==> src/rtl/axis_spike_detector_if.sv <==
// Stream bundle for axis_spike_detector: sample input stream (s_axis_a_*) and event output stream (m_axis_b_*).
// The slave modport is the detector's view; the master modport is the view of the surrounding logic.
interface axis_spike_detector_if #(
  parameter int CHANNEL_COUNT = 16,
  parameter int DATA_WIDTH    = 16,
  parameter int TIME_WIDTH    = 32
);
  localparam int CH_W = $clog2(CHANNEL_COUNT);

  logic [CH_W-1:0]              s_axis_a_tchannel;
  logic signed [DATA_WIDTH-1:0] s_axis_a_tdata;
  logic                         s_axis_a_tvalid;
  logic                         s_axis_a_tlast;
  logic                         s_axis_a_tready;

  logic [TIME_WIDTH-1:0]        m_axis_b_time;
  logic [CH_W-1:0]              m_axis_b_tchannel;
  logic [DATA_WIDTH-2:0]        m_axis_b_tdata;
  logic                         m_axis_b_tvalid;
  logic                         m_axis_b_tready;
  logic                         m_axis_b_tlast;

  modport slave (
    input  s_axis_a_tchannel, s_axis_a_tdata, s_axis_a_tvalid, s_axis_a_tlast,
    output s_axis_a_tready,
    output m_axis_b_time, m_axis_b_tchannel, m_axis_b_tdata, m_axis_b_tvalid, m_axis_b_tlast,
    input  m_axis_b_tready
  );

  modport master (
    output s_axis_a_tchannel, s_axis_a_tdata, s_axis_a_tvalid, s_axis_a_tlast,
    input  s_axis_a_tready,
    input  m_axis_b_time, m_axis_b_tchannel, m_axis_b_tdata, m_axis_b_tvalid, m_axis_b_tlast,
    output m_axis_b_tready
  );
endinterface

==> src/rtl/axis_spike_detector.sv <==
// Per-channel threshold spike detector with refractory dead time and a timestamped event FIFO.
// Optional SPIKE_DET_DROP_CNT_EN: saturating 16-bit count of events dropped on a full FIFO.
module axis_spike_detector #(
  parameter int CHANNEL_COUNT = 16,
  parameter int DATA_WIDTH    = 16,
  parameter int TIME_WIDTH    = 32,
  parameter int FIFO_DEPTH    = 16,
  parameter int REFRACTORY    = 8
) (
  input  logic                  clk,
  input  logic                  rst_n,
  axis_spike_detector_if.slave  bus,
  input  logic [DATA_WIDTH-2:0] threshold,
  output logic                  overflow,
  output logic [15:0]           drop_count
);
  localparam int CH_W  = $clog2(CHANNEL_COUNT);
  localparam int PTR_W = $clog2(FIFO_DEPTH);
  localparam int REF_W = $clog2(REFRACTORY + 1);
  localparam int MAG_W = DATA_WIDTH - 1;

  typedef struct packed {
    logic [TIME_WIDTH-1:0] ts;
    logic [CH_W-1:0]       ch;
    logic [MAG_W-1:0]      mag;
    logic                  last;
  } event_t;

  logic                  ready_q;
  logic                  accept;
  logic [TIME_WIDTH-1:0] frame_cnt;
  logic [DATA_WIDTH-1:0] neg_data;
  logic [MAG_W-1:0]      in_mag;

  logic                  s1_valid;
  event_t                s1_ev;
  logic [MAG_W-1:0]      s1_thr;
  logic                  ch_ok;
  logic                  detect;
  logic [REF_W-1:0]      refr [CHANNEL_COUNT];

  event_t                mem [FIFO_DEPTH];
  event_t                head;
  logic [PTR_W-1:0]      wr_ptr, rd_ptr;
  logic [PTR_W:0]        count;
  logic                  fifo_valid, fifo_full, push, pop, drop, wr_en;

  assign bus.s_axis_a_tready = ready_q;
  assign accept = bus.s_axis_a_tvalid && ready_q;

  always_ff @(posedge clk or negedge rst_n) begin
    if (!rst_n) ready_q <= 1'b0;
    else        ready_q <= 1'b1;
  end

  // The most-negative sample has no positive twin; clamp it to the largest magnitude.
  always_comb begin
    neg_data = '0 - bus.s_axis_a_tdata;
    in_mag   = '0;
    if (bus.s_axis_a_tdata == {1'b1, {MAG_W{1'b0}}}) in_mag = '1;
    else if (bus.s_axis_a_tdata[DATA_WIDTH-1])       in_mag = neg_data[MAG_W-1:0];
    else                                             in_mag = bus.s_axis_a_tdata[MAG_W-1:0];
  end

  always_ff @(posedge clk or negedge rst_n) begin
    if (!rst_n) begin
      frame_cnt <= '0;
      s1_valid  <= 1'b0;
      s1_ev     <= '0;
      s1_thr    <= '0;
    end else begin
      s1_valid <= accept;
      if (accept) begin
        s1_ev  <= '{ts: frame_cnt, ch: bus.s_axis_a_tchannel, mag: in_mag,
                    last: bus.s_axis_a_tlast};
        s1_thr <= threshold;
        if (bus.s_axis_a_tlast) frame_cnt <= frame_cnt + 1'b1;
      end
    end
  end

  generate
    if ((1 << CH_W) > CHANNEL_COUNT) begin : g_ch_check
      assign ch_ok = (int'(s1_ev.ch) < CHANNEL_COUNT);
    end else begin : g_ch_full
      assign ch_ok = 1'b1;
    end
  endgenerate

  always_comb begin
    detect = s1_valid && ch_ok && (s1_ev.mag > s1_thr) && (refr[s1_ev.ch] == '0);
  end

  // Every accepted non-detecting beat of a channel burns one tick of its dead time.
  always_ff @(posedge clk or negedge rst_n) begin
    if (!rst_n) begin
      for (int unsigned i = 0; i < CHANNEL_COUNT; i++) refr[i] <= '0;
    end else if (s1_valid && ch_ok) begin
      if (detect)                    refr[s1_ev.ch] <= REF_W'(REFRACTORY);
      else if (refr[s1_ev.ch] != '0) refr[s1_ev.ch] <= refr[s1_ev.ch] - 1'b1;
    end
  end

  assign fifo_valid = (count != '0);
  assign fifo_full  = (count == (PTR_W + 1)'(FIFO_DEPTH));
  assign push       = detect;
  assign pop        = fifo_valid && bus.m_axis_b_tready;
  assign drop       = push && fifo_full && !pop;
  assign wr_en      = push && !drop;
  assign head       = mem[rd_ptr];

  always_ff @(posedge clk) begin
    if (wr_en) mem[wr_ptr] <= s1_ev;
  end

  always_ff @(posedge clk or negedge rst_n) begin
    if (!rst_n) begin
      wr_ptr   <= '0;
      rd_ptr   <= '0;
      count    <= '0;
      overflow <= 1'b0;
    end else begin
      if (wr_en) wr_ptr <= wr_ptr + 1'b1;
      if (pop)   rd_ptr <= rd_ptr + 1'b1;
      case ({wr_en, pop})
        2'b10:   count <= count + 1'b1;
        2'b01:   count <= count - 1'b1;
        default: count <= count;
      endcase
      if (drop) overflow <= 1'b1;
    end
  end

`ifdef SPIKE_DET_DROP_CNT_EN
  logic [15:0] drop_cnt;

  always_ff @(posedge clk or negedge rst_n) begin
    if (!rst_n)                        drop_cnt <= '0;
    else if (drop && drop_cnt != '1)   drop_cnt <= drop_cnt + 1'b1;
  end

  assign drop_count = drop_cnt;
`else
  assign drop_count = '0;
`endif

  // Gate the head with valid so the bus reads zero when empty or in reset.
  assign bus.m_axis_b_tvalid   = fifo_valid;
  assign bus.m_axis_b_time     = fifo_valid ? head.ts   : '0;
  assign bus.m_axis_b_tchannel = fifo_valid ? head.ch   : '0;
  assign bus.m_axis_b_tdata    = fifo_valid ? head.mag  : '0;
  assign bus.m_axis_b_tlast    = fifo_valid ? head.last : 1'b0;
endmodule

==> src/flat_wrapper.sv <==
// flat-port wrapper written by rule: the top's interface ports become plain ports
module axis_spike_detector_flat 
#(
  parameter int CHANNEL_COUNT = 16,
  parameter int DATA_WIDTH    = 16,
  parameter int TIME_WIDTH    = 32,
  parameter int FIFO_DEPTH    = 16,
  parameter int REFRACTORY    = 8
)
  (clk, rst_n, threshold, overflow, drop_count, bus_s_axis_a_tchannel, bus_s_axis_a_tdata, bus_s_axis_a_tvalid, bus_s_axis_a_tlast, bus_s_axis_a_tready, bus_m_axis_b_time, bus_m_axis_b_tchannel, bus_m_axis_b_tdata, bus_m_axis_b_tvalid, bus_m_axis_b_tlast, bus_m_axis_b_tready);
  axis_spike_detector_if #(.CHANNEL_COUNT(CHANNEL_COUNT), .DATA_WIDTH(DATA_WIDTH), .TIME_WIDTH(TIME_WIDTH)) bus_i ();
  input  logic clk;
  input  logic rst_n;
  input  logic [DATA_WIDTH-2:0] threshold;
  output logic overflow;
  output logic [15:0] drop_count;
  input wire logic [$bits(bus_i.s_axis_a_tchannel)-1:0] bus_s_axis_a_tchannel;
  input wire logic [$bits(bus_i.s_axis_a_tdata)-1:0] bus_s_axis_a_tdata;
  input wire logic [$bits(bus_i.s_axis_a_tvalid)-1:0] bus_s_axis_a_tvalid;
  input wire logic [$bits(bus_i.s_axis_a_tlast)-1:0] bus_s_axis_a_tlast;
  output wire logic [$bits(bus_i.s_axis_a_tready)-1:0] bus_s_axis_a_tready;
  output wire logic [$bits(bus_i.m_axis_b_time)-1:0] bus_m_axis_b_time;
  output wire logic [$bits(bus_i.m_axis_b_tchannel)-1:0] bus_m_axis_b_tchannel;
  output wire logic [$bits(bus_i.m_axis_b_tdata)-1:0] bus_m_axis_b_tdata;
  output wire logic [$bits(bus_i.m_axis_b_tvalid)-1:0] bus_m_axis_b_tvalid;
  output wire logic [$bits(bus_i.m_axis_b_tlast)-1:0] bus_m_axis_b_tlast;
  input wire logic [$bits(bus_i.m_axis_b_tready)-1:0] bus_m_axis_b_tready;
  assign bus_i.s_axis_a_tchannel = bus_s_axis_a_tchannel;
  assign bus_i.s_axis_a_tdata = bus_s_axis_a_tdata;
  assign bus_i.s_axis_a_tvalid = bus_s_axis_a_tvalid;
  assign bus_i.s_axis_a_tlast = bus_s_axis_a_tlast;
  assign bus_s_axis_a_tready = bus_i.s_axis_a_tready;
  assign bus_m_axis_b_time = bus_i.m_axis_b_time;
  assign bus_m_axis_b_tchannel = bus_i.m_axis_b_tchannel;
  assign bus_m_axis_b_tdata = bus_i.m_axis_b_tdata;
  assign bus_m_axis_b_tvalid = bus_i.m_axis_b_tvalid;
  assign bus_m_axis_b_tlast = bus_i.m_axis_b_tlast;
  assign bus_i.m_axis_b_tready = bus_m_axis_b_tready;
  axis_spike_detector #(.CHANNEL_COUNT(CHANNEL_COUNT), .DATA_WIDTH(DATA_WIDTH), .TIME_WIDTH(TIME_WIDTH), .FIFO_DEPTH(FIFO_DEPTH), .REFRACTORY(REFRACTORY)) u_core (.clk(clk), .rst_n(rst_n), .bus(bus_i), .threshold(threshold), .overflow(overflow), .drop_count(drop_count));
endmodule
==> config.mk <==
export PLATFORM = ihp-sg13g2
export DESIGN_NAME = axis_spike_detector_flat
export DESIGN_NICKNAME = d
export VERILOG_FILES = /design/src/rtl/axis_spike_detector_if.sv /design/src/rtl/axis_spike_detector.sv /design/src/flat_wrapper.sv
export SDC_FILE = /design/constraint.sdc
export NUM_CORES = 1
export LEC_CHECK = 0
export BUFFER_PORTS_ARGS = -buffer_cell sg13g2_buf_2
export CAP_MARGIN = 0
export CORE_MARGIN = 20
export CORE_UTILIZATION = 40
export DETAILED_ROUTE_END_ITERATION = 6
export PLACE_DENSITY_LB_ADDON = 0.3
export SLEW_MARGIN = 0
export SYNTH_ARGS = -nofsm -noshare
export SYNTH_HDL_FRONTEND = slang
export SYNTH_SLANG_ARGS = --single-unit
==> constraint.sdc <==
create_clock -name clk -period 5.35 [get_ports clk]
set_input_delay 0.535 -clock clk [delete_from_list [all_inputs] [get_ports clk]]
set_output_delay 0.535 -clock clk [all_outputs]
set_load 0.005 [all_outputs]
* Word-level counts from Yosys, hierarchy flattened *
Memory sizes are Yosys's and may differ from the RTL's.
Cells that the tools add are included.

word-level totals
  memories kept = 1
  RAM bits = 832
  bits in registers = 179

operators by class
  magnitude comparators = 3
  bitwise logic cells = 4
  equality and inequality tests = 4
  muxes and demuxes = 17
  reductions and logical operators = 17
  add/subtract/negate cells = 7

memory list
  memory      words  width  read ports  clocked after Yosys merged registers in  wr ports  RTL line                   RTL
  u_core.mem  16     52     1           0                                        1         axis_spike_detector.sv:42  event_t mem [FIFO_DEPTH];

operators with widths
  operator               count
  $mux 64                2
  $bwmux 64              1
  $and 48x48->48         1
  $not 48->48            1
  $mux 15                3
  $add 32x1->32 const B  1
  $mux 32                1
  $bmux 4 s4             1
  $demux 4 s4            1
  $eq 16x16->1 const B   1
  $mux 4                 4
  $or 16x16->16          1
  $gt 15x15->1           1
  $sub 1x15->15 const A  1
  $pmux 5 s2             1
  $add 4x1->4 const B    2
  $logic_and 1x1->1      8
  $add 5x1->5 const B    1
  $eq 5x5->1 const B     1
  $ge 5x5->1 const B     1
  $lt 5x1->1 const B     1
  $not 4->5              1
  $reduce_bool 5->1      1
  $sub 5x1->5 const B    1
  other kinds (9)        14

* Logic depth before layout (Yosys ltp) *
Gate-level depths: netlist of run 1.

  depth after elaboration = 12
  gate-level depth with buffers = 15
  gate-level depth less buffers = 9

* Worst setup path before layout of run 1 *
No wires, ideal clock.

  kind = input port to flip-flop
  from = input port bus_s_axis_a_tlast
  to = register u_core.frame_cnt[31]
  library setup time = 0.122 ns
  data arrival time = 1.931 ns
  buffers on the path = 2
  cell stages on the path = 10
  setup slack = 3.297 ns
  path through = and4_1 -> and4_1 -> buf_8 -> nand4_1 -> buf_4 -> nor4_2 -> nand4_1 -> nor3_2 -> nand3_1 -> xnor2_1

on the way
  longest elaborated chain between the ends = 1

ends and longest elaborated chain
  element                            RTL line                   RTL
  start, declared                    flat_wrapper.sv:20         input wire logic [$bits(bus_i.s_axis_a_tlast)-1:0] bus_s_axis_a_tlast;
  $reduce_and 2->1 (no source line)  -
  end signal, assigned               axis_spike_detector.sv:77  if (bus.s_axis_a_tlast) frame_cnt <= frame_cnt + 1'b1;
  end, declared                      axis_spike_detector.sv:31  logic [TIME_WIDTH-1:0] frame_cnt;

Every way passes these cells.
A chain may end at the register's enable or synchronous reset.

* Final worst setup path of run 1 *
  from = register u_core.s1_ev[16] in the netlist's numbering
  to = memory u_core.mem[2][37] in the netlist's numbering

on the way
  longest elaborated chain between the ends = 12

ends and longest elaborated chain
  element                                      RTL line                    RTL
  start, declared                              axis_spike_detector.sv:36   event_t s1_ev;
  start signal, assigned                       axis_spike_detector.sv:74   s1_ev <= '{ts: frame_cnt, ch: bus.s_axis_a_tchannel, mag: in_mag,
  $not 4->5 (implied by the code) *            axis_spike_detector.sv:91   detect = s1_valid && ch_ok && (s1_ev.mag > s1_thr) && (refr[s1_ev.ch] == '0);
  $bmux 4 s4 *                                 axis_spike_detector.sv:91
  $mux 4 (implied by the code) * (2 in a row)  axis_spike_detector.sv:91
  $logic_not 4->1 *                            axis_spike_detector.sv:91
  $logic_and 1x1->1 *                          axis_spike_detector.sv:91
  $logic_and 1x1->1 (2 in a row)               axis_spike_detector.sv:108  assign drop = push && fifo_full && !pop;
  $logic_not 1->1                              axis_spike_detector.sv:109  assign wr_en = push && !drop;
  $logic_and 1x1->1 *                          axis_spike_detector.sv:109
  $mux 1 *                                     axis_spike_detector.sv:113  if (wr_en) mem[wr_ptr] <= s1_ev;
  $mux 1 (implied by the code) *               axis_spike_detector.sv:113
  end, declared                                axis_spike_detector.sv:42

Every way passes the cells marked *; elsewhere a longest branch is shown, timed or not. The select of a mux whose other input is x is not followed.

==> results of run 1 <==
## layer usage
| layer | global-route usage | up-vias | wire length, um | part of all wire |
|---|---|---|---|---|
| Metal5 | 0 | - | 0 | 0 |
| Metal4 | 0.0004591 | 0 | 888 | 0.0060 |
| Metal2 | 0.1687 | 11680 | 75970 | 0.51 |
| Metal3 | 0.1338 | 125 | 71260 | 0.48 |
| Metal1 | - | 13530 | - | - |
## area by class of cell
type	count	area [um^2]	area share
inverters	38	208.7	0.002102
tie cells	849	6162	0.06207
clock buffers	178	8074	0.08134
repair buffers	491	3763	0.03791
multi-input cells	1598	31530	0.3176
flip-flops and latches	1011	49530	0.4989
## placed cells by master (no fill, tap or decap)
cell	synthesis	routed
mux2_1	937	937
inv_1	37	37
nor3_1	6	6
o21ai_1	23	23
or3_1	1	1
buf_1	234	384
or4_1	1	1
and3_1	4	4
nor4_2	1	1
a21o_1	4	4
and2_1	67	67
nand2_1	39	39
nand3b_1	2	2
a221oi_1	4	4
nor4_1	7	7
buf_16	0	178
and4_1	10	10
xor2_1	22	22
xnor2_1	43	43
nor3_2	4	4
nor2b_1	16	16
nor2_1	23	23
inv_2	1	1
dfrbpq_1	1011	1011
a21oi_1	6	6
buf_4	49	1
nand3_1	26	26
mux4_1	276	276
nand2_2	3	3
buf_2	27	106
tielo	1	16
nand2b_1	19	19
nand4_1	27	27
a22oi_1	27	27
tiehi	1	833
## through the flow
step / utilization / hold WS (ns) / setup WS (ns) / cells / cell area (um^2)
floorplan: - / 0.2600 / 3.297 / 3869 / 91570
global placement: 0.4318 / 0.2712 / 1.613 / 3987 / 91190
detailed placement: 0.4318 / 0.2739 / 1.532 / 3987 / 91190
CTS: 0.4700 / 0.1923 / 1.525 / 4165 / 99270
global route: 0.4700 / 0.2082 / 1.258 / 4165 / 99270
finish: 0.4700 / 0.2761 / 1.611 / 4165 / 99270
## state kept, by name (all words and copies together) (netlist names)
register and flops:
u_core.s1_valid 1, u_core.overflow 1, u_core.refr 64, u_core.mem 832
u_core.s1_thr 15, u_core.frame_cnt 32, u_core.count 5, u_core.s1_ev 52
u_core.wr_ptr 4, u_core.rd_ptr 4, u_core.bus.s_axis_a_tready 1
## logic make-up (layout without fill, tap and decap cells)
family / after synthesis / after routing / share of synthesized area
multiplexers: 1213 / 1213 / 0.3221
flip-flops: 1011 / 1011 / 0.5798
buffers and inverters: 411 / 707 / 0.05091
AND/OR/NAND/NOR: 256 / 256 / 0.02814
XOR/XNOR: 65 / 65 / 0.01105
AO/OA/AOI/OAI: 64 / 64 / 0.007783
other: 2 / 849 / 0.0001699
## worst paths after layout
| kind | from | endpoint | depth (start not counted) |
|---|---|---|---|
| setup / recovery | u_core.s1_ev[16] | u_core.mem[2][37] | 13 |
| hold / removal | u_core.frame_cnt[26] | u_core.frame_cnt[26] | 1 |
| setup reg to reg | u_core.s1_ev[16] | u_core.mem[2][37] | 13 |
| hold reg to reg | u_core.frame_cnt[26] | u_core.frame_cnt[26] | 1 |
| max in group asynchronous | rst_n | u_core.s1_ev[35] | 5 |
| min in group asynchronous | rst_n | u_core.s1_ev[18] | 1 |
## power by group through the flow
| stage | logic, uW | registers (uW) | clock network (uW) |
|---|---|---|---|
| after global routing | 5010 | 12200 | 7540 |
| after floorplan | 4000 | 11900 | 0 |
| after CTS | 4770 | 12100 | 7260 |
| final | 4720 | 12100 | 7200 |
| after global placement | 4730 | 12200 | 0 |
| after detailed placement | 4750 | 12200 | 0 |
## critical path: stages, from the launching register on
cell	delay (ns)
dfrbpq_1	0.33
buf_1	0.32
buf_1	0.25
mux4_1	0.28
a22oi_1	0.11
nand2_1	0.10
nor3_2	0.15
nand2_2	0.11
nor3_2	0.28
buf_1	0.20
nand4_1	0.67
buf_1	0.39
buf_1	0.22
mux2_1	0.17
==> metrics, run 1 <==
outcome complete, but fails checks; failing checks max-fanout violations; initial DRC count 822; Final Skew 0.01329 ns; Final GP Congestion 0.4853; Worst Setup End Kind register; CTS Sinks 1,011; Synth Area per Inst 28.27 um^2; routed vias/inst 6.083; tap cells 0; Synth Cell Area 85,420 um^2; power share of the sequential group 0.503; pin count of the biggest net entering global routing 17; TritonCTS Buffers 176; area delta synth->final 16.21%; max frequency 0.2674 GHz; Max Root-Sink Buffers 4; Die Ht 502.1 um; Logic pwr share 0.197; Nets 4,205; antenna-violating nets left 0; most instantiated cells after synthesis 1,011 x dfrbpq_1, 937 x mux2_1, 276 x mux4_1; # Post-CTS Setup Buffers 0; H-tree depth 5; count of cell types in the netlist 35; Ports 111; Yosys top cell area share 0.5798; Clk pwr share 0.300; worst-margin pin slew 0.8089 ns; Synth Warn # 1; GRT Util Overall 0.07506; cell count after synthesis 3,022; Post-synth top flop dfrbpq_1; final WL 148,100 um; filler cell count 11,320; Chip Width 502.1 um; Overflow after GRT 0; Final min period 3.739 ns; Fin Setup TNS 0 ns; worst ir drop on vdd 4815 uV; total power 23,990 uW; RSZ-0062 raised after global routing no; Avg WL per Cell 35.56 um; final hold violations 0; most numerous cell in the Yosys netlist dfrbpq_1; layout cell share with drive strength beyond 1 0.07059; crit-path max FO 8; hold buffers post-CTS 0; Max-cap violations 0; CP startpoint kind register; Psw 4502 uW; first-pass GRT wire length 220,400 um; worst min path class reg -> reg; CORE AREA 211,200 um^2; CTS clk-pin slew, worst paths 0.02 ns; slew margin rel. 0.6774; max-slew violations 0; Sw Share 0.1876; Synth area leader dfrbpq_1; #FFs+latches synth 1,011; vias 25,340; Int Power 19,480 uW; sequential area share after synthesis 0.5798; Die Area 252,100 um^2; Ant. Diodes 0; Worst-Skew Late Latency 0.41 ns; hpwl dp 109,900 um; DRT Pass-1 Iters 4; max-fanout violation count 1; CP required 5.64 ns; Arr. time, crit path 4.03 ns; number of I/O port buffers 94; Setup CP Type reg -> reg; DR DRC count 0; # resized after CTS 0; row count 121; vias in the first global route 28,450; CTS tree built; synth top area cells dfrbpq_1 58%, mux2_1 20%, mux4_1 12%, buf_1 2.0%, buf_8 1.7%; Pleak 7.703 uW; Final Setup Violations 0; R2R Setup Slk 1.61 ns; CTS Root Cell buf_16; Pwr Density 241.7 nW/um^2; fin crit share 0.6989; initial antenna violation count 1; Initial Util 0.4045
No activity file was read; power rests on OpenSTA's default activity.
==> inputs of run 2 (changes only) <==
==> constraint.sdc (replaced) <==
create_clock -name clk -period 3.9 [get_ports clk]
set_input_delay 0.39 -clock clk [delete_from_list [all_inputs] [get_ports clk]]
set_output_delay 0.39 -clock clk [all_outputs]
set_load 0.005 [all_outputs]
==> metrics, run 2 (same netlist as run 1, synthesis figures left out) <==
Pleak 7.686 uW (-0.23%); Psw 6189 uW (+37%); Nets 4,233 (+0.67%); CP startpoint kind register; Die Ht 502.1 um (unchanged); Arr. time, crit path 3.42 ns (-0.61 ns); CP peak stage delay 0.44 ns (-0.23 ns); crit path max-delay cell type and4_1; Regs by FF count u_core.mem: 832 flops, u_core.refr: 64 flops, u_core.s1_ev: 52 flops; Post-Place Cells 4,015 (+0.70%); Pwr Density 330.7 nW/um^2 (+37%); CORE AREA 211,200 um^2 (unchanged); Avg WL per Cell 35.50 um (-0.18%); vias 25,440 (+0.41%); max reg flops 832 (unchanged); H-tree depth 5 (unchanged); DRT Pass-1 Iters 4 (unchanged); final hold violations 0 (unchanged); Overflow after GRT 0 (unchanged); crit-path max FO 8 (unchanged); filler cell count 11,300 (-0.18%); antenna-violating nets left 0 (unchanged); final instance area 99,590 um^2 (+0.33%); final WL 148,900 um (+0.51%); area delta synth->final 16.58%; Int Power 26,740 uW (+37%); number of I/O port buffers 94 (unchanged); commonest non-fill, non-tap cell in the layout dfrbpq_1; CTS tree built; CTS Root Cell buf_16; Final min period 3.138 ns (-0.6012 ns); vias in the first global route 28,750 (+1.0%); initial antenna violation count 1 (unchanged); row count 121 (unchanged); Logic pwr share 0.197 (about the same); tap cells 0 (unchanged); CTS clk-pin slew, worst paths 0.02 ns (about the same); fin crit share 0.8046 (+0.1057); TritonCTS Buffers 176 (unchanged); max-fanout violation count 1 (unchanged); dpl cell area 91,510 um^2 (+0.35%); # resized after CTS 0 (unchanged); RSZ-0062 raised after global routing no; worst-margin pin slew 0.5743 ns (-0.2346 ns); Chip Width 502.1 um (unchanged); Final Setup Violations 0 (unchanged); worst min path class in -> reg; Final Skew 0.009006 ns (-0.004285 ns); # Post-CTS Setup Buffers 0 (unchanged); Max-cap violations 0 (unchanged); power share of the sequential group 0.503 (about the same); outcome complete, but fails checks; Worst Setup End Kind register; Final GP Congestion 0.4874 (+0.43%); hold buffers post-CTS 0 (unchanged); layout cell share with drive strength beyond 1 0.07727 (+0.006683); Max Root-Sink Buffers 4 (unchanged); Fin Setup TNS 0 ns (unchanged); GRT Util Overall 0.07554 (+0.0004776); slew margin rel. 0.7710 (+0.09358); pin count of the biggest net entering global routing 17 (unchanged); Critical path buffers and inverters 4 (-1); routed vias/inst 6.066 (-0.29%); Die Area 252,100 um^2 (unchanged); CTS Sinks 1,011 (unchanged); max frequency 0.3187 GHz (+19%); first-pass GRT wire length 221,800 um (+0.64%); Hold WS 0.1507 ns (-0.1254 ns); cells along the critical path buf_1, mux4_1, a22oi_1, nand2_2, nor3_2, nand2_2, nor3_2, buf_1, and4_1, buf_2, buf_2, mux2_1; CP required 4.18 ns (-1.46 ns); Initial Util 0.4045 (unchanged); Ports 111 (unchanged); non-filler cells, final 4,194 (+0.70%); Largest Register u_core.mem; max-slew violations 0 (unchanged); Setup CP Type reg -> reg; DR DRC count 0 (unchanged); initial DRC count 775 (-5.7%); hpwl dp 110,300 um (+0.36%); Clk pwr share 0.300 (about the same); Sw Share 0.1879 (+0.0002749); failing checks max-fanout violations; commonest cells after routing, fill and taps aside 1,011 x dfrbpq_1, 937 x mux2_1, 833 x tiehi, 382 x buf_1, 276 x mux4_1; Crit path max-delay family simple AND/OR/NAND/NOR gates; Worst-Skew Late Latency 0.41 ns (about the same); worst ir drop on vdd 10,620 uV (+120%)
run 2: cell count changes in the layout (fill, tap and decap cells not counted):
cell       before  now
antennanp       0    1
buf_1         384  382
buf_2         106  130
buf_4           1    4
buf_8           0    3
run 2: worst paths after layout:
path	start	endpoint	slack (ns)	cells after the start
setup / recovery	u_core.s1_ev[16]	u_core.mem[11][6]	0.76	12
hold / removal	bus_s_axis_a_tchannel[1]	u_core.s1_ev[17]	0.15	3
setup reg to reg	u_core.s1_ev[16]	u_core.mem[11][6]	0.76	12
hold reg to reg	u_core.frame_cnt[31]	u_core.frame_cnt[31]	0.28	1
max in group asynchronous	rst_n	u_core.s1_thr[5]	2.62	5
min in group asynchronous	rst_n	u_core.refr[19]	0.25	1
run 2: per-stage QoR:
step           utilization  power, uW  setup slack [ns]
2_1_floorplan            -      21860             1.985
3_3_place_gp        0.4333      23210            0.7723
3_5_place_dp        0.4333      23240            0.7305
4_1_cts             0.4715      33110            0.7224
5_1_grt             0.4715      33930            0.4841
6_report            0.4715      32930            0.7622
run 2: worst reg2reg max path: stages, from the launching register on:
cell and delay [ns]:
dfrbpq_1 0.36, buf_1 0.32, mux4_1 0.30, a22oi_1 0.12, nand2_2 0.11, nor3_2 0.19
nand2_2 0.12, nor3_2 0.18, buf_1 0.18, and4_1 0.44, buf_2 0.26, buf_2 0.22
mux2_1 0.21
run 2: layer usage:
metal	wire length (um)	global-route usage
Metal2	77410	0.1734
Metal3	70430	0.1318
Metal4	1020	0.0004427
Metal5	14	0
run 2: layout make-up:
type | count | area [um^2] | share of cell area
Clock buffer | 178 | 8074 | 0.08107
Timing Repair Buffer | 519 | 4081 | 0.04097
Tie cell | 849 | 6162 | 0.06187
Multi-Input combinational cell | 1598 | 31530 | 0.3166
Antenna cell | 1 | 5.443 | 0.00005466
Sequential cell | 1011 | 49530 | 0.4973
Inverter | 38 | 208.7 | 0.002095
run 2: power by group through the flow:
stage | logic, uW | clock network (uW) | registers, uW
finish | 6480 | 9870 | 16600
global route | 6900 | 10300 | 16700
CTS | 6560 | 9960 | 16600
detailed placement | 6540 | 0 | 16700
global placement | 6520 | 0 | 16700
floorplan | 5490 | 0 | 16400
==> inputs of run 3 (changes only) <==
==> constraint.sdc (replaced) <==
create_clock -name clk -period 2.7 [get_ports clk]
set_input_delay 0.27 -clock clk [delete_from_list [all_inputs] [get_ports clk]]
set_output_delay 0.27 -clock clk [all_outputs]
set_load 0.005 [all_outputs]
==> metrics, run 3 (same netlist as run 1, synthesis figures left out) <==
cells along the critical path buf_1, mux4_1, a22oi_1, nand2_2, nor3_2, nand2_2, nor3_2, buf_8, buf_1, buf_1, and4_1, buf_2, buf_2, mux2_1; CTS tree built; DRT Pass-1 Iters 6 (+2); worst ir drop on vdd 14,070 uV (+33%); GRT Util Overall 0.07614 (+0.0006062); CP peak stage delay 0.30 ns (-0.14 ns); max-fanout violation count 1 (unchanged); Initial Util 0.4045 (unchanged); first-pass GRT wire length 223,100 um (+0.58%); CTS Root Cell buf_16; Ports 111 (unchanged); Critical path buffers and inverters 6 (+2); pin count of the biggest net entering global routing 17 (unchanged); setup ws final 0.2143 ns (-0.5479 ns); Final Setup Violations 0 (unchanged); Crit path max-delay family buffers and inverters; layout cell share with drive strength beyond 1 0.1021 (+0.02484); Final min period 2.486 ns (-0.6521 ns); Final Skew 0.009746 ns (+0.0007402 ns); Final GP Congestion 0.4856 (-0.37%); Largest Register u_core.mem; H-tree depth 5 (unchanged); total stage count of the critical path 14 (+2); fin crit share 0.9206 (+0.1161); CTS Sinks 1,011 (unchanged); initial DRC count 976 (+26%); Max Root-Sink Buffers 4 (unchanged); Pwr Density 473.6 nW/um^2 (+43%); commonest non-fill, non-tap cell in the layout dfrbpq_1; slew margin rel. 0.8145 (+0.04356); Setup CP Type reg -> reg; pre-CTS WS 0.1256 ns (-0.6049 ns); CP required 2.98 ns (-1.20 ns); area delta synth->final 18.17%; vias 25,920 (+1.9%); Chip Width 502.1 um (unchanged); RSZ-0062 raised after global routing no; hold depth 3 (unchanged); Worst Setup End Kind register; initial antenna violation count 0 (-1); crit path max-delay cell type mux4_1; Nets 4,310 (+1.8%); max reg flops 832 (unchanged); Arr. time, crit path 2.77 ns (-0.65 ns); antenna-violating nets left 0 (unchanged); worst reg2reg path depth 14 (+2); Pleak 7.631 uW (-0.71%); CORE AREA 211,200 um^2 (unchanged); commonest cells after routing, fill and taps aside 1,011 x dfrbpq_1, 937 x mux2_1, 833 x tiehi, 320 x buf_1, 276 x mux4_1; DR DRC count 0 (unchanged); tap cells 0 (unchanged); vias in the first global route 29,140 (+1.4%); row count 121 (unchanged); routed vias/inst 6.071 (about the same); CP dominant cell by count buf_1; Overflow after GRT 0 (unchanged); worst min path class in -> reg; TritonCTS Buffers 176 (unchanged); hpwl dp 110,300 um (about the same); worst-margin pin slew 0.4651 ns (-0.1092 ns); max-slew violations 0 (unchanged); Ant. Diodes 0 (-1); CTS clk-pin slew, worst paths 0.02 ns (about the same); Die Ht 502.1 um (unchanged); final WL 149,800 um (+0.63%); Regs by FF count u_core.mem: 832 flops, u_core.refr: 64 flops, u_core.s1_ev: 52 flops; Die Area 252,100 um^2 (unchanged); max frequency 0.4023 GHz (+26%); outcome complete, but fails checks; crit-path max FO 8 (unchanged); CP startpoint kind register; Max-cap violations 0 (unchanged); final hold violations 0 (unchanged); Worst-Skew Late Latency 0.41 ns (about the same); failing checks max-fanout violations; Avg WL per Cell 35.08 um (-1.2%); number of I/O port buffers 94 (unchanged); Fin Setup TNS 0 ns (unchanged)
run 3: cell types whose count changed in the layout (fill, tap and decap cells not counted), sizes merged:
cell         before  now
dlygate4sd3       0   27
buf             697  747
antennanp         1    0
run 3: timing repair:
action,CTS,global route
gates resized for setup,0,0
hold buffers,27,0
setup buffers,0,3
hold endpoints to repair,27,0
endpoints found under the setup margin,0,148
run 3: layer usage:
metal   GRT usage  vias up  routed length (um)
Metal5          0        -                  10
Metal4  0.0005083        6                1268
Metal3     0.1329      197               71030
Metal2     0.1747    11970               77510
Metal1          -    13750                   -
run 3: per-stage QoR:
stage / instances / instance area, um^2 / util / power, uW / hold WS (ns)
final: 4270 / 100900 / 0.4779 / 47800 / 0.1178
after global routing: 4270 / 100900 / 0.4779 / 49230 / 0.02912
after CTS: 4267 / 100900 / 0.4778 / 48030 / 0.003928
after detailed placement: 4062 / 92390 / 0.4374 / 33750 / 0.2738
after global placement: 4062 / 92390 / 0.4374 / 33710 / 0.2710
after floorplan: 3869 / 91570 / - / 31580 / 0.2600
run 3: worst min-delay path, delay by kind of cell:
kind,cells,cell delay (ns)
xor gates and xnor gates,1,0.09
buffers and inverters,1,0.08
AOI/OAI and AO/OA,1,0.05
run 3: layout make-up:
class                           count  area [um^2]
Tie cell                          849         6162
Sequential cell                  1011        49530
Timing Repair Buffer              596         5436
Fill cell                       11230       110300
Clock buffer                      178         8074
Inverter                           38        208.7
Multi-Input combinational cell   1598        31530
run 3: worst paths after layout:
path | startpoint | endpoint | slack [ns]
hold / removal | bus_s_axis_a_tdata[2] | u_core.s1_ev[3] | 0.12
max in group asynchronous | rst_n | u_core.refr[60] | 1.80
setup reg to reg | u_core.s1_ev[16] | u_core.mem[11][2] | 0.21
setup / recovery | u_core.s1_ev[16] | u_core.mem[11][2] | 0.21
hold reg to reg | u_core.frame_cnt[31] | u_core.frame_cnt[31] | 0.28
min in group asynchronous | rst_n | u_core.overflow | 0.18
run 3: power by group:
group          internal [uW]  switching [uW]  total (uW)
combinational           6100            3530        9630
clock                   9590            4640       14200
sequential             23100             844       23900
total                  38800            9020       47800
